==> config.mk <==
export PLATFORM = asap7
export DESIGN_NAME = mc_control
export DESIGN_NICKNAME = d
export VERILOG_FILES = /design/src/rtl/mc_pkg.sv /design/src/rtl/mc_alu_decoder.sv /design/src/rtl/mc_control.sv
export SDC_FILE = /design/constraint.sdc
export NUM_CORES = 1
export LEC_CHECK = 0
export ABC_CLOCK_PERIOD_IN_PS = 977
export BUFFER_PORTS_ARGS = -buffer_cell BUFx2_ASAP7_75t_R
export CORE_AREA = 1 1 6.4 6.6
export CORNER = WC
export DETAILED_ROUTE_END_ITERATION = 6
export DIE_AREA = 0 0 7.4 7.6
export GPL_ROUTABILITY_DRIVEN = 0
export PLACE_DENSITY = 0.82
export SLEW_MARGIN = 40
export SYNTH_ARGS = -nofsm -noshare
export SYNTH_HDL_FRONTEND = slang
export SYNTH_SLANG_ARGS = --single-unit
==> constraint.sdc <==
# times in ps, capacitances in fF
create_clock -name clk -period 977 [get_ports clk]
set_clock_uncertainty 15 [all_clocks]
set_input_delay 48.85 -clock clk [delete_from_list [all_inputs] [get_ports clk]]
set_output_delay 48.85 -clock clk [all_outputs]
set_load 5 [all_outputs]
==> src/rtl/mc_pkg.sv <==
// Shared types and encodings for the multi-cycle RV32I main control FSM.
// Covers the state enum, ALU op codes, opcodes, select encodings and branch evaluation.
package mc_pkg;

  typedef enum logic [3:0] {
    S_IDLE,
    S_FETCH,
    S_DECODE,
    S_MEMADR,
    S_MEMRD,
    S_MEMWB,
    S_MEMWR,
    S_EXEC_R,
    S_EXEC_I,
    S_ALUWB,
    S_BRANCH,
    S_JAL,
    S_JAL2,
    S_ILLEGAL
  } state_t;

  localparam logic [3:0] ALU_AND = 4'b0000;
  localparam logic [3:0] ALU_OR  = 4'b0001;
  localparam logic [3:0] ALU_ADD = 4'b0010;
  localparam logic [3:0] ALU_SLL = 4'b0011;
  localparam logic [3:0] ALU_XOR = 4'b1000;
  localparam logic [3:0] ALU_SRL = 4'b1010;
  localparam logic [3:0] ALU_SRA = 4'b1011;
  localparam logic [3:0] ALU_SUB = 4'b0110;

  localparam logic [6:0] OP_LOAD   = 7'b0000011;
  localparam logic [6:0] OP_STORE  = 7'b0100011;
  localparam logic [6:0] OP_RTYPE  = 7'b0110011;
  localparam logic [6:0] OP_ITYPE  = 7'b0010011;
  localparam logic [6:0] OP_BRANCH = 7'b1100011;
  localparam logic [6:0] OP_JAL    = 7'b1101111;

  localparam logic [2:0] F3_BEQ = 3'b000;
  localparam logic [2:0] F3_BNE = 3'b001;
  localparam logic [2:0] F3_BLT = 3'b100;
  localparam logic [2:0] F3_BGE = 3'b101;

  localparam logic [1:0] SRC_A_PC    = 2'b00;
  localparam logic [1:0] SRC_A_OLDPC = 2'b01;
  localparam logic [1:0] SRC_A_RS1   = 2'b10;

  localparam logic [1:0] SRC_B_RS2  = 2'b00;
  localparam logic [1:0] SRC_B_IMM  = 2'b01;
  localparam logic [1:0] SRC_B_FOUR = 2'b10;

  localparam logic [1:0] RES_ALUOUT  = 2'b00;
  localparam logic [1:0] RES_MEMDATA = 2'b01;
  localparam logic [1:0] RES_ALU     = 2'b10;
  localparam logic [1:0] RES_PC      = 2'b11;

  typedef struct packed {
    logic [1:0] alu_src_a;
    logic [1:0] alu_src_b;
    logic [1:0] result_src;
    logic       adr_src;
    logic       mem_read;
    logic       mem_write;
    logic       ir_write;
    logic       pc_write;
    logic       reg_write;
    logic       instr_done;
    logic       illegal;
  } ctrl_t;

  // Returns {valid, taken}; blt/bge look only at the raw sign bit, no overflow fix-up.
  function automatic logic [1:0] branch_eval(input logic [2:0] funct3,
                                             input logic       zero,
                                             input logic       sign);
    logic [1:0] r;
    r = 2'b00;
    case (funct3)
      F3_BEQ:  r = {1'b1, zero};
      F3_BNE:  r = {1'b1, ~zero};
      F3_BLT:  r = {1'b1, sign};
      F3_BGE:  r = {1'b1, ~sign};
      default: r = 2'b00;
    endcase
    return r;
  endfunction

endpackage

==> src/rtl/mc_alu_decoder.sv <==
// Combinational funct3/funct7 to ALU op mapping for the execute states.
// valid is low for funct3 codes the shared ALU cannot perform (SLT family).
module mc_alu_decoder
  import mc_pkg::*;
(
  input  logic [2:0] funct3,
  input  logic       funct7_5,
  input  logic       is_rtype,
  output logic [3:0] alu_ctrl,
  output logic       valid
);

  always_comb begin
    alu_ctrl = ALU_AND;
    valid    = 1'b1;
    case (funct3)
      // addi ignores IR[30]; only the R-type form can select SUB
      3'b000:  alu_ctrl = (is_rtype && funct7_5) ? ALU_SUB : ALU_ADD;
      3'b001:  alu_ctrl = ALU_SLL;
      3'b100:  alu_ctrl = ALU_XOR;
      3'b101:  alu_ctrl = funct7_5 ? ALU_SRA : ALU_SRL;
      3'b110:  alu_ctrl = ALU_OR;
      3'b111:  alu_ctrl = ALU_AND;
      default: begin
        alu_ctrl = ALU_AND;
        valid    = 1'b0;
      end
    endcase
  end

endmodule

==> src/rtl/mc_control.sv <==
// Main control FSM of the multi-cycle RV32I core: sequences fetch/decode/execute/memory/writeback
// and steers the shared ALU. Outputs are decoded from state; alu_ctrl also uses the latched funct fields.
module mc_control
  import mc_pkg::*;
#(
  parameter int unsigned RESET_PC_HOLD = 1
) (
  input  logic       clk,
  input  logic       rst,
  input  logic [6:0] opcode,
  input  logic [2:0] funct3,
  input  logic       funct7_5,
  input  logic       zero,
  input  logic       sign,
  input  logic       mem_ready,
  output logic [3:0] alu_ctrl,
  output logic [1:0] alu_src_a,
  output logic [1:0] alu_src_b,
  output logic [1:0] result_src,
  output logic       adr_src,
  output logic       mem_read,
  output logic       mem_write,
  output logic       ir_write,
  output logic       pc_write,
  output logic       reg_write,
  output logic       instr_done,
  output logic       illegal
);

  localparam int unsigned HOLD_W = (RESET_PC_HOLD > 1) ? $clog2(RESET_PC_HOLD) : 1;

  state_t            state;
  state_t            state_next;
  logic [HOLD_W-1:0] hold_cnt;
  logic [2:0]        funct3_q;
  logic              funct7_5_q;
  logic              store_q;
  logic [3:0]        dec_ctrl;
  logic              dec_valid;
  logic              br_valid;
  logic              br_taken;
  ctrl_t             ctrl;

  mc_alu_decoder u_alu_decoder (
    .funct3   (funct3_q),
    .funct7_5 (funct7_5_q),
    .is_rtype (state == S_EXEC_R),
    .alu_ctrl (dec_ctrl),
    .valid    (dec_valid)
  );

  assign {br_valid, br_taken} = branch_eval(funct3_q, zero, sign);

  always_ff @(posedge clk or posedge rst) begin
    if (rst) begin
      state <= S_IDLE;
    end else begin
      state <= state_next;
    end
  end

  always_ff @(posedge clk or posedge rst) begin
    if (rst) begin
      hold_cnt <= '0;
    end else if (state == S_IDLE) begin
      hold_cnt <= hold_cnt + HOLD_W'(1);
    end else begin
      hold_cnt <= '0;
    end
  end

  // Instruction fields are captured once in decode so later states do not depend on IR timing.
  always_ff @(posedge clk or posedge rst) begin
    if (rst) begin
      funct3_q   <= '0;
      funct7_5_q <= 1'b0;
      store_q    <= 1'b0;
    end else if (state == S_DECODE) begin
      funct3_q   <= funct3;
      funct7_5_q <= funct7_5;
      store_q    <= (opcode == OP_STORE);
    end
  end

  always_comb begin
    state_next = state;
    case (state)
      S_IDLE:   if (hold_cnt == HOLD_W'(RESET_PC_HOLD - 1)) state_next = S_FETCH;
      S_FETCH:  if (mem_ready) state_next = S_DECODE;
      S_DECODE: begin
        case (opcode)
          OP_LOAD, OP_STORE: state_next = S_MEMADR;
          OP_RTYPE:          state_next = S_EXEC_R;
          OP_ITYPE:          state_next = S_EXEC_I;
          OP_BRANCH:         state_next = S_BRANCH;
          OP_JAL:            state_next = S_JAL;
          default:           state_next = S_ILLEGAL;
        endcase
      end
      S_MEMADR:           state_next = store_q ? S_MEMWR : S_MEMRD;
      S_MEMRD:            if (mem_ready) state_next = S_MEMWB;
      S_MEMWB:            state_next = S_FETCH;
      S_MEMWR:            if (mem_ready) state_next = S_FETCH;
      S_EXEC_R, S_EXEC_I: state_next = dec_valid ? S_ALUWB : S_ILLEGAL;
      S_ALUWB:            state_next = S_FETCH;
      S_BRANCH:           state_next = br_valid ? S_FETCH : S_ILLEGAL;
      S_JAL:              state_next = S_JAL2;
      S_JAL2:             state_next = S_FETCH;
      S_ILLEGAL:          state_next = S_FETCH;
      default:            state_next = S_IDLE;
    endcase
  end

  always_comb begin
    ctrl     = '0;
    alu_ctrl = ALU_AND;
    case (state)
      S_FETCH: begin
        ctrl.alu_src_a  = SRC_A_PC;
        ctrl.alu_src_b  = SRC_B_FOUR;
        ctrl.result_src = RES_ALU;
        ctrl.mem_read   = 1'b1;
        ctrl.ir_write   = mem_ready;
        ctrl.pc_write   = mem_ready;
        alu_ctrl        = ALU_ADD;
      end
      S_DECODE: begin
        ctrl.alu_src_a = SRC_A_OLDPC;
        ctrl.alu_src_b = SRC_B_IMM;
        alu_ctrl       = ALU_ADD;
      end
      S_MEMADR: begin
        ctrl.alu_src_a = SRC_A_RS1;
        ctrl.alu_src_b = SRC_B_IMM;
        alu_ctrl       = ALU_ADD;
      end
      S_MEMRD: begin
        ctrl.adr_src  = 1'b1;
        ctrl.mem_read = 1'b1;
      end
      S_MEMWB: begin
        ctrl.result_src = RES_MEMDATA;
        ctrl.reg_write  = 1'b1;
        ctrl.instr_done = 1'b1;
      end
      S_MEMWR: begin
        ctrl.adr_src    = 1'b1;
        ctrl.mem_write  = 1'b1;
        ctrl.instr_done = mem_ready;
      end
      S_EXEC_R: begin
        ctrl.alu_src_a = SRC_A_RS1;
        ctrl.alu_src_b = SRC_B_RS2;
        alu_ctrl       = dec_ctrl;
      end
      S_EXEC_I: begin
        ctrl.alu_src_a = SRC_A_RS1;
        ctrl.alu_src_b = SRC_B_IMM;
        alu_ctrl       = dec_ctrl;
      end
      S_ALUWB: begin
        ctrl.result_src = RES_ALUOUT;
        ctrl.reg_write  = 1'b1;
        ctrl.instr_done = 1'b1;
      end
      S_BRANCH: begin
        ctrl.alu_src_a  = SRC_A_RS1;
        ctrl.alu_src_b  = SRC_B_RS2;
        ctrl.result_src = RES_ALUOUT;
        ctrl.pc_write   = br_valid & br_taken;
        ctrl.instr_done = br_valid;
        alu_ctrl        = ALU_SUB;
      end
      // jal is split so the link write and the PC write use different result selects
      S_JAL: begin
        ctrl.result_src = RES_PC;
        ctrl.reg_write  = 1'b1;
      end
      S_JAL2: begin
        ctrl.result_src = RES_ALUOUT;
        ctrl.pc_write   = 1'b1;
        ctrl.instr_done = 1'b1;
      end
      S_ILLEGAL: ctrl.illegal = 1'b1;
      default: ;
    endcase
  end

  assign alu_src_a  = ctrl.alu_src_a;
  assign alu_src_b  = ctrl.alu_src_b;
  assign result_src = ctrl.result_src;
  assign adr_src    = ctrl.adr_src;
  assign mem_read   = ctrl.mem_read;
  assign mem_write  = ctrl.mem_write;
  assign ir_write   = ctrl.ir_write;
  assign pc_write   = ctrl.pc_write;
  assign reg_write  = ctrl.reg_write;
  assign instr_done = ctrl.instr_done;
  assign illegal    = ctrl.illegal;

endmodule

Word-level counts from Yosys, hierarchy flattened
Cells that the tools add are included.
{ "op_classes": {"mux": 26, "reduce_logical": 15, "eq_ne": 28, "add_sub_neg": 1, "bitwise": 3} }
{ "ops": {"columns": ["operator", "n"], "rows": [
  ["$pmux W4 S10", 1],
  ["$pmux W4 S5", 2],
  ["$eq A4 B4 Y1 const B", 6],
  ["$mux W4", 5],
  ["$eq A4 B3 Y1 const B", 4],
  ["$pmux W4 S4", 1],
  ["$eq A7 B6 Y1 const B", 2],
  ["$eq A7 B7 Y1 const B", 2],
  ["$eq A3 B3 Y1 const B", 4],
  ["$pmux W4 S3", 1],
  ["$reduce_or A2 Y1", 6],
  ["$mux W1", 9],
  ["$reduce_or A3 Y1", 3],
  ["$eq A4 B2 Y1 const B", 2],
  ["$ne A2 B2 Y1 const B", 4],
  ["$pmux W2 S4", 1],
  ["$eq A7 B2 Y1 const B", 1],
  ["$eq A7 B5 Y1 const B", 1],
  ["$mux W3", 2],
  ["$pmux W1 S3", 2],
  ["$pmux W2 S3", 1],
  ["$reduce_or A6 Y1", 1],
  ["$eq A4 B1 Y1 const B", 1],
  ["$logic_not A4 Y1", 1],
  ["9 further kinds", 10]
]} }
{ "totals": {"output_inout_bits": 18, "input_bits": 16, "word_cells": 78, "regBits": 10} }

Longest topological paths before layout
Gate-level depths: netlist of the first run.
{ "depth": {"ltp_word": 5, "depth_mapped": 6, "ltp_nobuf": 5} }

By module
From an unflattened synthesis of the first run, not the netlist that was laid out.
{ "hier_totals": {"hier_cells": 140, "hier_area_um2": 15.907} }
{ "by_module_without_submodules": {"columns": ["mod", "cells_per_inst", "instances", "area_per_inst_um2", "seq_area_each_um2"], "rows": [
  ["mc_control", 130, 1, 15.076, 3.791],
  ["mc_alu_decoder", 10, 1, 0.831, 0.000]
]} }

Least setup slack after synthesis of the first run
Ideal clock, no wire load.
{ "synth_path": {"path_type": "register to output", "start": "register state[0]", "end": "output pc_write", "slack_ps": 571.2, "stages_incl_launch_ff": 6, "n_path_buf": 1, "t_arrival_ps": 342.0, "t_required_ps": 913.2, "path_cell_list": "DFFASRHQNx1 INVx2 BUFx6f AND2x4 AND3x1 AO21x1"} }
{ "synth_between": {"elab_chain_cells": 2, "elab_cells_between_ends": 4, "classes_between": "3 x eq/ne; 1 x mux"} }
{ "synth_lines": {"columns": ["item", "line", "rtl"], "rows": [
  ["start: declaration", "mc_control.sv:32", "state_t state;"],
  ["start signal: assignment", "mc_control.sv:58", "state <= state_next;"],
  ["$eq A4 B4 Y1 or $eq A4 B1 Y1 (tied branches)", "mc_control.sv:117", "case (state)"],
  ["$pmux W1 S3 (*)", "mc_control.sv:117", null],
  ["end: declaration", "mc_control.sv:24", "output logic pc_write,"]
]} }
Every way passes the cells marked *; elsewhere a longest branch is shown, timed or not.

Final worst setup path of the first run
{ "layout_path": {"start": "register state[1]", "end": "output instr_done"} }
{ "layout_between": {"elab_chain_cells": 3, "elab_cells_between_ends": 7, "classes_between": "5 x eq/ne; 1 x mux; 1 x reduce/logical"} }
{ "layout_lines": {"columns": ["item", "line", "rtl"], "rows": [
  ["$eq A4 B4 Y1 or $eq A4 B3 Y1 (tied branches)", "mc_control.sv:117", null],
  ["$reduce_or A3 Y1 (no line)", null, null],
  ["$pmux W1 S3 (*)", "mc_control.sv:117", null],
  ["end: declaration", "mc_control.sv:26", "output logic instr_done,"]
]} }
Marked as above.

==> results of run 1 <==
cells in the final DEF, fill, tap and decap left out, drive strengths merged:
| cell type | synthesis | routed |
|---|---|---|
| OAI21 | 2 | 2 |
| TIEHI | 1 | 10 |
| AO22 | 4 | 4 |
| XNOR2 | 2 | 2 |
| AND4 | 4 | 4 |
| AO21 | 16 | 16 |
| OA33 | 1 | 1 |
| OR4 | 3 | 3 |
| INV | 18 | 18 |
| OA21 | 10 | 10 |
| AO32 | 4 | 4 |
| AND3 | 11 | 11 |
| BUF | 7 | 38 |
| DFFASRHQN | 10 | 10 |
| OA211 | 3 | 3 |
| AND2 | 15 | 15 |
| AO221 | 2 | 2 |
| NAND2 | 6 | 6 |
| AND5 | 1 | 1 |
| OAI22 | 1 | 1 |
| OA31 | 1 | 1 |
| OR3 | 2 | 2 |
| AOI22 | 1 | 1 |
| OR2 | 5 | 5 |
| AOI21 | 1 | 1 |
| NOR3 | 1 | 1 |
| NOR2 | 1 | 1 |
stage by stage:
step                       util  power [mW]
after global routing      0.657       0.111
after detailed placement  0.643       0.100
after global placement    0.643      0.0994
after CTS                 0.651       0.106
after floorplan               -      0.0891
final                     0.657       0.107
state kept, by name, indices dropped and copies added (netlist names):
name        flops
store_q         1
funct7_5_q      1
hold_cnt        1
funct3_q        3
state           4
final timing paths:
check	startpoint	to	slack (ps)
min in group clk	opcode[4]	store_q	14
min	rst	state[2]	4
max in group asynchronous	rst	state[3]	912
max	state[1]	instr_done	414
min reg2reg	store_q	store_q	74
max reg2reg	state[0]	state[1]	504
power by group through the flow:
stage / sequential (mW) / combinational (mW) / clock (mW)
after floorplan: 0.0208 / 0.0683 / 0
after global placement: 0.0256 / 0.0738 / 0
after detailed placement: 0.0257 / 0.0745 / 0
after CTS: 0.0255 / 0.0746 / 0.00540
after global routing: 0.0244 / 0.0808 / 0.00574
final: 0.0239 / 0.0776 / 0.00535
routing by layer:
metal	share of wire	vias to the layer above
M1	-	545
M2	0.34	731
M3	0.50	87
M4	0.12	15
M5	0.030	0
M6	0	0
M7	0	-
worst max-delay path, cell delays in order, from the launching register on:
cell         delay [ps]
DFFASRHQNx1         143
INVx1                96
AND2x2               59
AO21x1               32
AO21x1               30
AO22x1               39
BUFx2                43
cell families (layout without fill, tap and decap cells):
kind of cell              Yosys count  in the layout
DFF                                10             10
and+or+nand+nor                    49             49
xor gates and xnor gates            2              2
AOI/OAI and AO/OA                  46             46
other                               1             10
buffers and inverters              25             56
layout make-up:
class                      instances  area [sq um]
inverter                          18         0.816
clock buffer                       3         0.219
timing repair buffer              35          2.58
sequential                        10          3.79
multi-input combinational         97          9.94
tap                               40          1.17
fill                             174          9.91
tie                               10         0.437
==> results.sh, run 1 <==
export IMPL_status="finished clean"
export IMPL_fin_nets=191
export IMPL_place_ws_ps=479
export IMPL_holdCritPathClass="input pin to async pin"
export IMPL_cp_start_kind="flip-flop"
export IMPL_firstDrtPassIters=2
export IMPL_post_dp_cell_area_sq_um=18.6
export IMPL_end_kind="primary output"
export IMPL_clkPwrFrac=0.050
export IMPL_htreeDepth=1
export IMPL_core_area_sq_um=28.9
export IMPL_synth_area_leaders="DFFASRHQNx1, AO21x1, AND2x2"
export IMPL_synth_cells=133
export IMPL_synth_top_area_share=0.249
export IMPL_synth_simple_gate_area_frac=0.299
export IMPL_clk_pin_slew_ps=27
export IMPL_via_per_inst=6.47
export IMPL_dp_cells=208
export IMPL_netlist_area_sq_um=15.3
export IMPL_ir_drop_uv=3000
export IMPL_clkSinkCount=10
export IMPL_power_density_nw_per_um2=5630
export IMPL_cts_setup_buffers=0
export IMPL_tritoncts="built"
export IMPL_critical_path_max_fanout=14
export IMPL_dr_wl_m3_microns=166
export IMPL_synth_top_cell_by_area="DFFASRHQNx1"
export IMPL_synth_comb_area_leader="compound AO/OA/AOI/OAI gates"
export IMPL_fmax_mhz=1770
export IMPL_yosys_area_share_adder=0
export IMPL_p_switching_mw=0.0516
export IMPL_wire_per_inst_microns=1.55
export IMPL_synth_warning_count=1
export IMPL_switching_share=0.483
export IMPL_antenna_cells=0
export IMPL_p_leak_nw=208
export IMPL_grt_max_degree=17
export IMPL_wirelength_microns=331
export IMPL_crit_type="flip-flop to primary output"
export IMPL_ant_nets=0
export IMPL_seq_area_frac_synth=0.249
export IMPL_gr_max_usage_layer="M2"
export IMPL_cts_root_buffer="BUFx2"
export IMPL_insertion_delay_ps=56
export IMPL_reg2reg_depth=7
export IMPL_drv_cap=0
export IMPL_first_iter_violations=54
export IMPL_drc_errors=0
export IMPL_vias=1378
export IMPL_maxSlewHeadroom=0.502
export IMPL_m4WireLength_microns=40
export IMPL_async_reset_ff_frac=1.00
export IMPL_io_buffers=33
export IMPL_clockBufferDepth=2
export IMPL_whs_ps=4.00
export IMPL_fin_tns_setup_ps=0
export IMPL_crit_arrival_ps=500
export IMPL_p_int_mw=0.0550
export IMPL_die_w_microns=7.40
export IMPL_design_area_sq_um=19.0
export IMPL_synth_xor_area_share=0.0210
export IMPL_fp_dieH_microns=7.60
export IMPL_fin_crit_ps=563
export IMPL_grt_pass1_wl_microns=550
export IMPL_grtUsagem2=0.158
export IMPL_synth_common_cells="AO21x1, INVx1, AND2x2"
export IMPL_fin_crit_sh=0.577
export IMPL_synth_compound_area_share=0.332
export IMPL_pin_count=34
export IMPL_area_delta_synth_final_pct=24.3
export IMPL_rsz0062_at_grt="no"
export IMPL_rows=20
export IMPL_cts_buffers=3
export IMPL_finalNonFillerCells=213
export IMPL_slew_violations=0
export IMPL_worst_slack_ps=414
export IMPL_wl_m2_microns=114
export IMPL_ys_flop_type="DFFASRHQNx1"
export IMPL_gr_usage_all_layers=0.0753
export IMPL_hold_viol_final=0
export IMPL_use_m4=0.0296
export IMPL_layout_drive_gt1_share=0.451
export IMPL_synth_seq_cells=10
export IMPL_setup_viol=0
export IMPL_yosysUniqueCellTypes=31
export IMPL_ctsHoldBuffers=0
export IMPL_avgSynthCellArea_sq_um=0.115
export IMPL_p_seq_frac=0.223
export IMPL_die_area_sq_um=56.2
export IMPL_grt_use_m3=0.154
export IMPL_initial_core_util=0.528
export IMPL_combPwrFrac=0.727
export IMPL_worstMarginPinSlew_ps=159
export IMPL_dp_final_hpwl_microns=262
export IMPL_overflow=0
export IMPL_grt_pass1_vias=1286
export IMPL_cts_resized=0
export IMPL_cp_required_ps=913
(Power assumes the default switching activity.)
==> run 2: changes to the inputs <==
--- a/config.mk
+++ b/config.mk
@@ -5,14 +5,14 @@
 export SDC_FILE = /design/constraint.sdc
 export NUM_CORES = 1
 export LEC_CHECK = 0
-export ABC_CLOCK_PERIOD_IN_PS = 977
+export ABC_CLOCK_PERIOD_IN_PS = 591
 export BUFFER_PORTS_ARGS = -buffer_cell BUFx2_ASAP7_75t_R
-export CORE_AREA = 1 1 6.4 6.6
+export CORE_AREA = 1 1 6.5 6.7
 export CORNER = WC
 export DETAILED_ROUTE_END_ITERATION = 6
-export DIE_AREA = 0 0 7.4 7.6
+export DIE_AREA = 0 0 7.5 7.7
 export GPL_ROUTABILITY_DRIVEN = 0
-export PLACE_DENSITY = 0.82
+export PLACE_DENSITY = 0.79
 export SLEW_MARGIN = 40
 export SYNTH_ARGS = -nofsm -noshare
 export SYNTH_HDL_FRONTEND = slang
==> constraint.sdc (replaced) <==
# times in ps, capacitances in fF
create_clock -name clk -period 591 [get_ports clk]
set_clock_uncertainty 15 [all_clocks]
set_input_delay 29.55 -clock clk [delete_from_list [all_inputs] [get_ports clk]]
set_output_delay 29.55 -clock clk [all_outputs]
set_load 5 [all_outputs]
==> run 2 against run 1 <==
Final cell count is 2.3% higher. Non-clock buffer count is 4 higher. Count of clock-buffer cells in the layout is 1 higher. Power is 70% higher. Largest power group unchanged. Highest routed layer unchanged. Wire length is 0.91% higher. Sequential power is 47% higher.
==> results.sh, run 2 (synthesis gave the netlist of run 1 again) <==
export IMPL_use_m4=0.0212
export IMPL_layout_drive_gt1_share=0.466
export IMPL_power_density_nw_per_um2=9350
export IMPL_final_cell_mix="BUFx2, INVx1, AO21x1"
export IMPL_vias=1383
export IMPL_fin_tns_setup_ps=0
export IMPL_dp_final_hpwl_microns=271
export IMPL_fin_crit_ps=491
export IMPL_fin_crit_sh=0.831
export IMPL_antenna_cells=0
export IMPL_fin_nets=195
export IMPL_crit_type="flip-flop to primary output"
export IMPL_die_w_microns=7.50
export IMPL_p_switching_mw=0.0855
export IMPL_slew_violations=0
export IMPL_via_per_inst=6.34
export IMPL_clockBufferDepth=2
export IMPL_drc_errors=0
export IMPL_firstDrtPassIters=3
export IMPL_drv_cap=0
export IMPL_worst_r2r_endpoint="state[1]"
export IMPL_reg2reg_from="state[2]"
export IMPL_m4WireLength_microns=31
export IMPL_p_leak_nw=214
export IMPL_fillers=199
export IMPL_initial_core_util=0.518
export IMPL_dp_cells=212
export IMPL_clk_pin_slew_ps=30
export IMPL_cts_resized=0
export IMPL_ant_nets=0
export IMPL_area_delta_synth_final_pct=27.1
export IMPL_die_area_sq_um=57.8
export IMPL_critical_path_max_fanout=9
export IMPL_cp_start_kind="flip-flop"
export IMPL_r2r_setup_slack_ps=150
export IMPL_clkSinkCount=10
export IMPL_fmax_mhz=2040
export IMPL_ir_drop_uv=4400
export IMPL_gr_max_usage_layer="M2"
export IMPL_wirelength_microns=334
export IMPL_holdCritPathClass="input pin to async pin"
export IMPL_clkPwrFrac=0.076
export IMPL_p_int_mw=0.0955
export IMPL_cts_buffers=3
export IMPL_end_kind="primary output"
export IMPL_status="finished clean"
export IMPL_wire_per_inst_microns=1.53
export IMPL_rows=20
export IMPL_setup_viol=0
export IMPL_grt_use_m3=0.143
export IMPL_grtUsagem2=0.144
export IMPL_maxSlewHeadroom=0.572
export IMPL_insertion_delay_ps=58
export IMPL_wl_m2_microns=122
export IMPL_grt_max_degree=15
export IMPL_reg_largest_list="state x4, funct3_q x3"
export IMPL_final_common_cell="BUFx2"
export IMPL_combPwrFrac=0.731
export IMPL_gr_usage_all_layers=0.0695
export IMPL_reg2reg_depth=6
export IMPL_grt_pass1_vias=1297
export IMPL_switching_share=0.472
export IMPL_cts_root_buffer="BUFx2"
export IMPL_pin_count=34
export IMPL_tritoncts="built"
export IMPL_core_area_sq_um=29.5
export IMPL_fp_dieH_microns=7.70
export IMPL_cp_required_ps=546
export IMPL_finalNonFillerCells=218
export IMPL_io_buffers=33
export IMPL_crit_arrival_ps=447
export IMPL_regMostFlops="state"
export IMPL_worstMarginPinSlew_ps=137
export IMPL_p_seq_frac=0.194
export IMPL_hold_viol_final=0
export IMPL_grt_pass1_wl_microns=534
export IMPL_overflow=0
export IMPL_largest_register_ffs=4
export IMPL_dr_wl_m3_microns=166
export IMPL_htreeDepth=1
export IMPL_first_iter_violations=11
export IMPL_rsz0062_at_grt="no"
run 2: cell types whose count changed in the layout (fill, tap and decap cells not counted):
| cell | delta |
|---|---|
| BUFx2 | +6 |
| BUFx8 | +1 |
| BUFx3 | -2 |
run 2: power by group through the flow:
stage	sequential, mW	combinational [mW]	clock [mW]
3_5_place_dp	0.0355	0.132	0
3_3_place_gp	0.0353	0.132	0
2_1_floorplan	0.0344	0.113	0
5_1_grt	0.0358	0.138	0.0144
6_report	0.0351	0.132	0.0137
4_1_cts	0.0351	0.133	0.0139
run 2: through the flow:
step                hold slack (ps)  area (sq um)  power [mW]  worst slack [ps]   util
global route                   6.47          19.4       0.188              85.0  0.658
CTS                            8.64          19.4       0.182               101  0.658
floorplan                      19.2          15.6       0.147               204      -
global placement               53.4          18.9       0.167               159  0.640
finish                         9.39          19.4       0.181              99.9  0.658
detailed placement             56.3          18.9       0.168               153  0.640
run 2: cell type report:
| class | instances | area, sq um | share of cell area |
|---|---|---|---|
| multi-input combinational | 97 | 9.94 | 0.513 |
| timing repair buffer | 39 | 2.84 | 0.147 |
| inverter | 18 | 0.816 | 0.0421 |
| sequential | 10 | 3.79 | 0.195 |
| clock buffer | 4 | 0.394 | 0.0203 |
| tap | 40 | 1.17 | 0.0602 |
| tie | 10 | 0.437 | 0.0226 |
run 2: critical path, cell delays in order (launching register included):
cell and delay, ps:
DFFASRHQNx1 127, INVx1 68, AND2x2 49, AO22x1 52
NAND2x1 24, OAI22x1 21, BUFx2 46
run 2: worst max path at each step:
| stage | endpoint | cells past startpoint | from |
|---|---|---|---|
| 5_1_grt | alu_ctrl[1] | 6 | state[2] |
| 3_5_place_dp | state[1] | 6 | state[2] |
| 4_1_cts | alu_ctrl[1] | 6 | state[2] |
| 6_report | alu_ctrl[1] | 6 | state[2] |
| 2_1_floorplan | pc_write | 5 | state[0] |
| 3_3_place_gp | state[1] | 6 | state[2] |
run 2: routing by layer:
metal | vias up | part of all wire
M1 | 554 | -
M2 | 738 | 0.37
M3 | 79 | 0.50
M4 | 12 | 0.093
M5 | 0 | 0.039
M6 | 0 | 0
M7 | - | 0
run 2: repair_timing:
action / CTS / global route
hold buffers: 2 / 0
hold endpoints to repair: 11 / 0
setup buffers: 0 / 0
==> run 3: changes to the inputs <==
--- a/config.mk
+++ b/config.mk
@@ -5,14 +5,15 @@
 export SDC_FILE = /design/constraint.sdc
 export NUM_CORES = 1
 export LEC_CHECK = 0
-export ABC_CLOCK_PERIOD_IN_PS = 591
+export ABC_AREA = 1
+export ABC_CLOCK_PERIOD_IN_PS = 400
 export BUFFER_PORTS_ARGS = -buffer_cell BUFx2_ASAP7_75t_R
-export CORE_AREA = 1 1 6.5 6.7
+export CORE_AREA = 1 1 6.9 7.1
 export CORNER = WC
 export DETAILED_ROUTE_END_ITERATION = 6
-export DIE_AREA = 0 0 7.5 7.7
+export DIE_AREA = 0 0 7.9 8.1
 export GPL_ROUTABILITY_DRIVEN = 0
-export PLACE_DENSITY = 0.79
+export PLACE_DENSITY = 0.75
 export SLEW_MARGIN = 40
 export SYNTH_ARGS = -nofsm -noshare
 export SYNTH_HDL_FRONTEND = slang
==> constraint.sdc (replaced) <==
# times in ps, capacitances in fF
create_clock -name clk -period 400 [get_ports clk]
set_clock_uncertainty 15 [all_clocks]
set_input_delay 20 -clock clk [delete_from_list [all_inputs] [get_ports clk]]
set_output_delay 20 -clock clk [all_outputs]
set_load 5 [all_outputs]
==> run 3 against run 2 <==
The flow now finishes with violations (negative setup slack). Via count is 10% higher. Area after synthesis is 4.0% higher. Final area up 28%. Critical path type unchanged. Largest power group unchanged.
==> results.sh, run 3 <==
export IMPL_dp_final_hpwl_microns=268
export IMPL_wirelength_microns=409
export IMPL_gr_usage_all_layers=0.0800
export IMPL_hold_viol_final=0
export IMPL_yosys_area_share_adder=0
export IMPL_io_buffers=33
export IMPL_synth_common_cells="NOR2x1, INVx1, NAND2x1"
export IMPL_antenna_cells=0
export IMPL_ant_nets=0
export IMPL_rows=22
export IMPL_ir_drop_uv=10500
export IMPL_die_w_microns=7.90
export IMPL_ys_flop_type="DFFASRHQNx1"
export IMPL_rsz0062_at_grt="yes"
export IMPL_drc_errors=0
export IMPL_synth_warning_count=1
export IMPL_cts_buffers=3
export IMPL_fp_dieH_microns=8.10
export IMPL_htreeDepth=1
export IMPL_finalNonFillerCells=276
export IMPL_gr_max_usage_layer="M3"
export IMPL_insertion_delay_ps=59
export IMPL_synth_comb_area_leader="simple AND/OR/NAND/NOR gates"
export IMPL_first_iter_violations=14
export IMPL_crit_arrival_ps=399
export IMPL_tritoncts="built"
export IMPL_power_density_nw_per_um2=13300
export IMPL_final_cell_mix="BUFx2, NOR2x1, BUFx3"
export IMPL_firstDrtPassIters=2
export IMPL_synth_xor_area_share=0.0202
export IMPL_holdCritPathClass="input pin to flip-flop"
export IMPL_end_kind="primary output"
export IMPL_avgSynthCellArea_sq_um=0.113
export IMPL_grt_use_m3=0.178
export IMPL_yosysMostFrequentCell="NOR2x1"
export IMPL_slowest_stage="DFFASRHQNx1"
export IMPL_crit_type="flip-flop to primary output"
export IMPL_synth_simple_gate_area_frac=0.404
export IMPL_regMostFlops="state"
export IMPL_use_m4=0.0249
export IMPL_synth_cells=141
export IMPL_overflow=0
export IMPL_core_area_sq_um=34.6
export IMPL_wire_per_inst_microns=1.48
export IMPL_grt_pass1_wl_microns=640
export IMPL_whs_ps=2.62
export IMPL_fmax_mhz=2310
export IMPL_synth_area_leaders="DFFASRHQNx1, NOR2x1, NAND2x1"
export IMPL_clk_pin_slew_ps=30
export IMPL_drv_cap=0
export IMPL_fin_tns_setup_ps=-344
export IMPL_status="finished, violations left"
export IMPL_worstMarginPinSlew_ps=132
export IMPL_clkSinkCount=10
export IMPL_synth_top_cell_by_area="DFFASRHQNx1"
export IMPL_area_delta_synth_final_pct=57.0
export IMPL_synth_compound_area_share=0.206
export IMPL_fin_nets=249
export IMPL_async_reset_ff_frac=1.00
export IMPL_layout_drive_gt1_share=0.534
export IMPL_netlist_area_sq_um=15.9
export IMPL_slew_violations=0
export IMPL_cpPeakStageDelay_ps=112
export IMPL_via_per_inst=5.51
export IMPL_vias=1521
export IMPL_cp_start_kind="flip-flop"
export IMPL_crit_buf_inv=3
export IMPL_utilization=0.719
export IMPL_maxSlewHeadroom=0.586
export IMPL_path_cells="INVx2 > NOR2x1 > AND2x4 > NOR2x1 > INVx2 > OA211x2 > BUFx6f"
export IMPL_dp_cells=230
export IMPL_fin_crit_ps=434
export IMPL_final_common_cell="BUFx2"
export IMPL_worst_slack_ps=-33.5
export IMPL_die_area_sq_um=64.0
export IMPL_fin_crit_sh=1.08
export IMPL_synth_seq_cells=10
export IMPL_reg_largest_list="state x4, funct3_q x3"
export IMPL_grtUsagem2=0.152
export IMPL_critical_path_max_fanout=5
export IMPL_grt_pass1_vias=1456
export IMPL_setup_viol=16
export IMPL_yosysUniqueCellTypes=31
export IMPL_cts_root_buffer="BUFx2"
export IMPL_initial_core_util=0.458
export IMPL_critical_path_top_delay_family="flip-flops"
export IMPL_largest_register_ffs=4
export IMPL_violations="negative setup slack"
export IMPL_cp_required_ps=365
export IMPL_synth_top_area_share=0.239
export IMPL_p_leak_nw=331
export IMPL_seq_area_frac_synth=0.239
export IMPL_clockBufferDepth=2
export IMPL_grt_max_degree=11
export IMPL_pin_count=34
run 3: cell types whose count changed after synthesis, sizes merged, moves of 4 or more:
cell / before / now
AND2: 15 / 8
AND3: 11 / 6
AO21: 16 / 12
AO22: 4 / 0
INV: 18 / 23
NAND2: 6 / 18
NOR2: 1 / 28
OA21: 10 / 2
OAI21: 2 / 7
OR2: 5 / 1
run 3: kinds of logic after synthesis:
group | count (synthesis)
compound gates | 30
flops | 10
simple gates | 68
buf+inv | 30
other cells | 1
xor+xnor | 2
run 3: tightest hold or removal path: stages:
cell	delay (ps)
BUFx2	24
BUFx2	27
AO21x1	30
run 3: routing by layer:
metal	wire (microns)	vias up
M1	-	616
M2	125	791
M3	214	96
M4	49	18
M5	19	0
M6	0	0
M7	0	-
run 3: report_power, final:
group / leakage (nW) / switching [mW] / internal [mW] / total, mW
Clock: 6.13 / 0.00792 / 0.0125 / 0.0204
Sequential: 21.9 / 0.00985 / 0.0351 / 0.0450
Combinational: 303 / 0.142 / 0.124 / 0.267
run 3: per-stage QoR:
stage	area (sq um)	total power, mW	setup WS [ps]
2_1_floorplan	16.3	0.212	5.92
3_3_place_gp	19.9	0.242	-0.948
3_5_place_dp	19.9	0.244	-4.14
4_1_cts	23.5	0.309	-29.5
5_1_grt	24.9	0.342	-42.4
6_report	24.9	0.332	-33.5
run 3: final cells by class:
cell class	instances	area [sq um]
clock buffers	4	0.394
fillers	152	9.74
inverters	23	1.24
multi-input cells	100	10.5
flip-flops and latches	10	3.79
well taps	44	1.28
tie cells	10	0.437
repair buffers	85	7.28
run 3: final timing paths:
kind	endpoint	slack (ps)	cells after the start	startpoint
worst max-delay path	alu_ctrl[0]	-34	7	state[3]
worst min-delay path	funct3_q[2]	3	3	funct3[2]
worst max register to register	state[2]	-19	9	state[3]
worst min register to register	hold_cnt	87	1	hold_cnt
max in group asynchronous	store_q	307	4	rst
min in group asynchronous	state[3]	29	4	rst
run 3: what timing repair did:
| item | 4_1_cts | 5_1_grt |
|---|---|---|
| resized for setup | 31 | 16 |
| hold endpoints to repair | 15 | 1 |
| endpoints found under the setup margin | 16 | 16 |
| hold buffers | 9 | 1 |
| setup buffers | 21 | 12 |
| pin swaps | 13 | 13 |
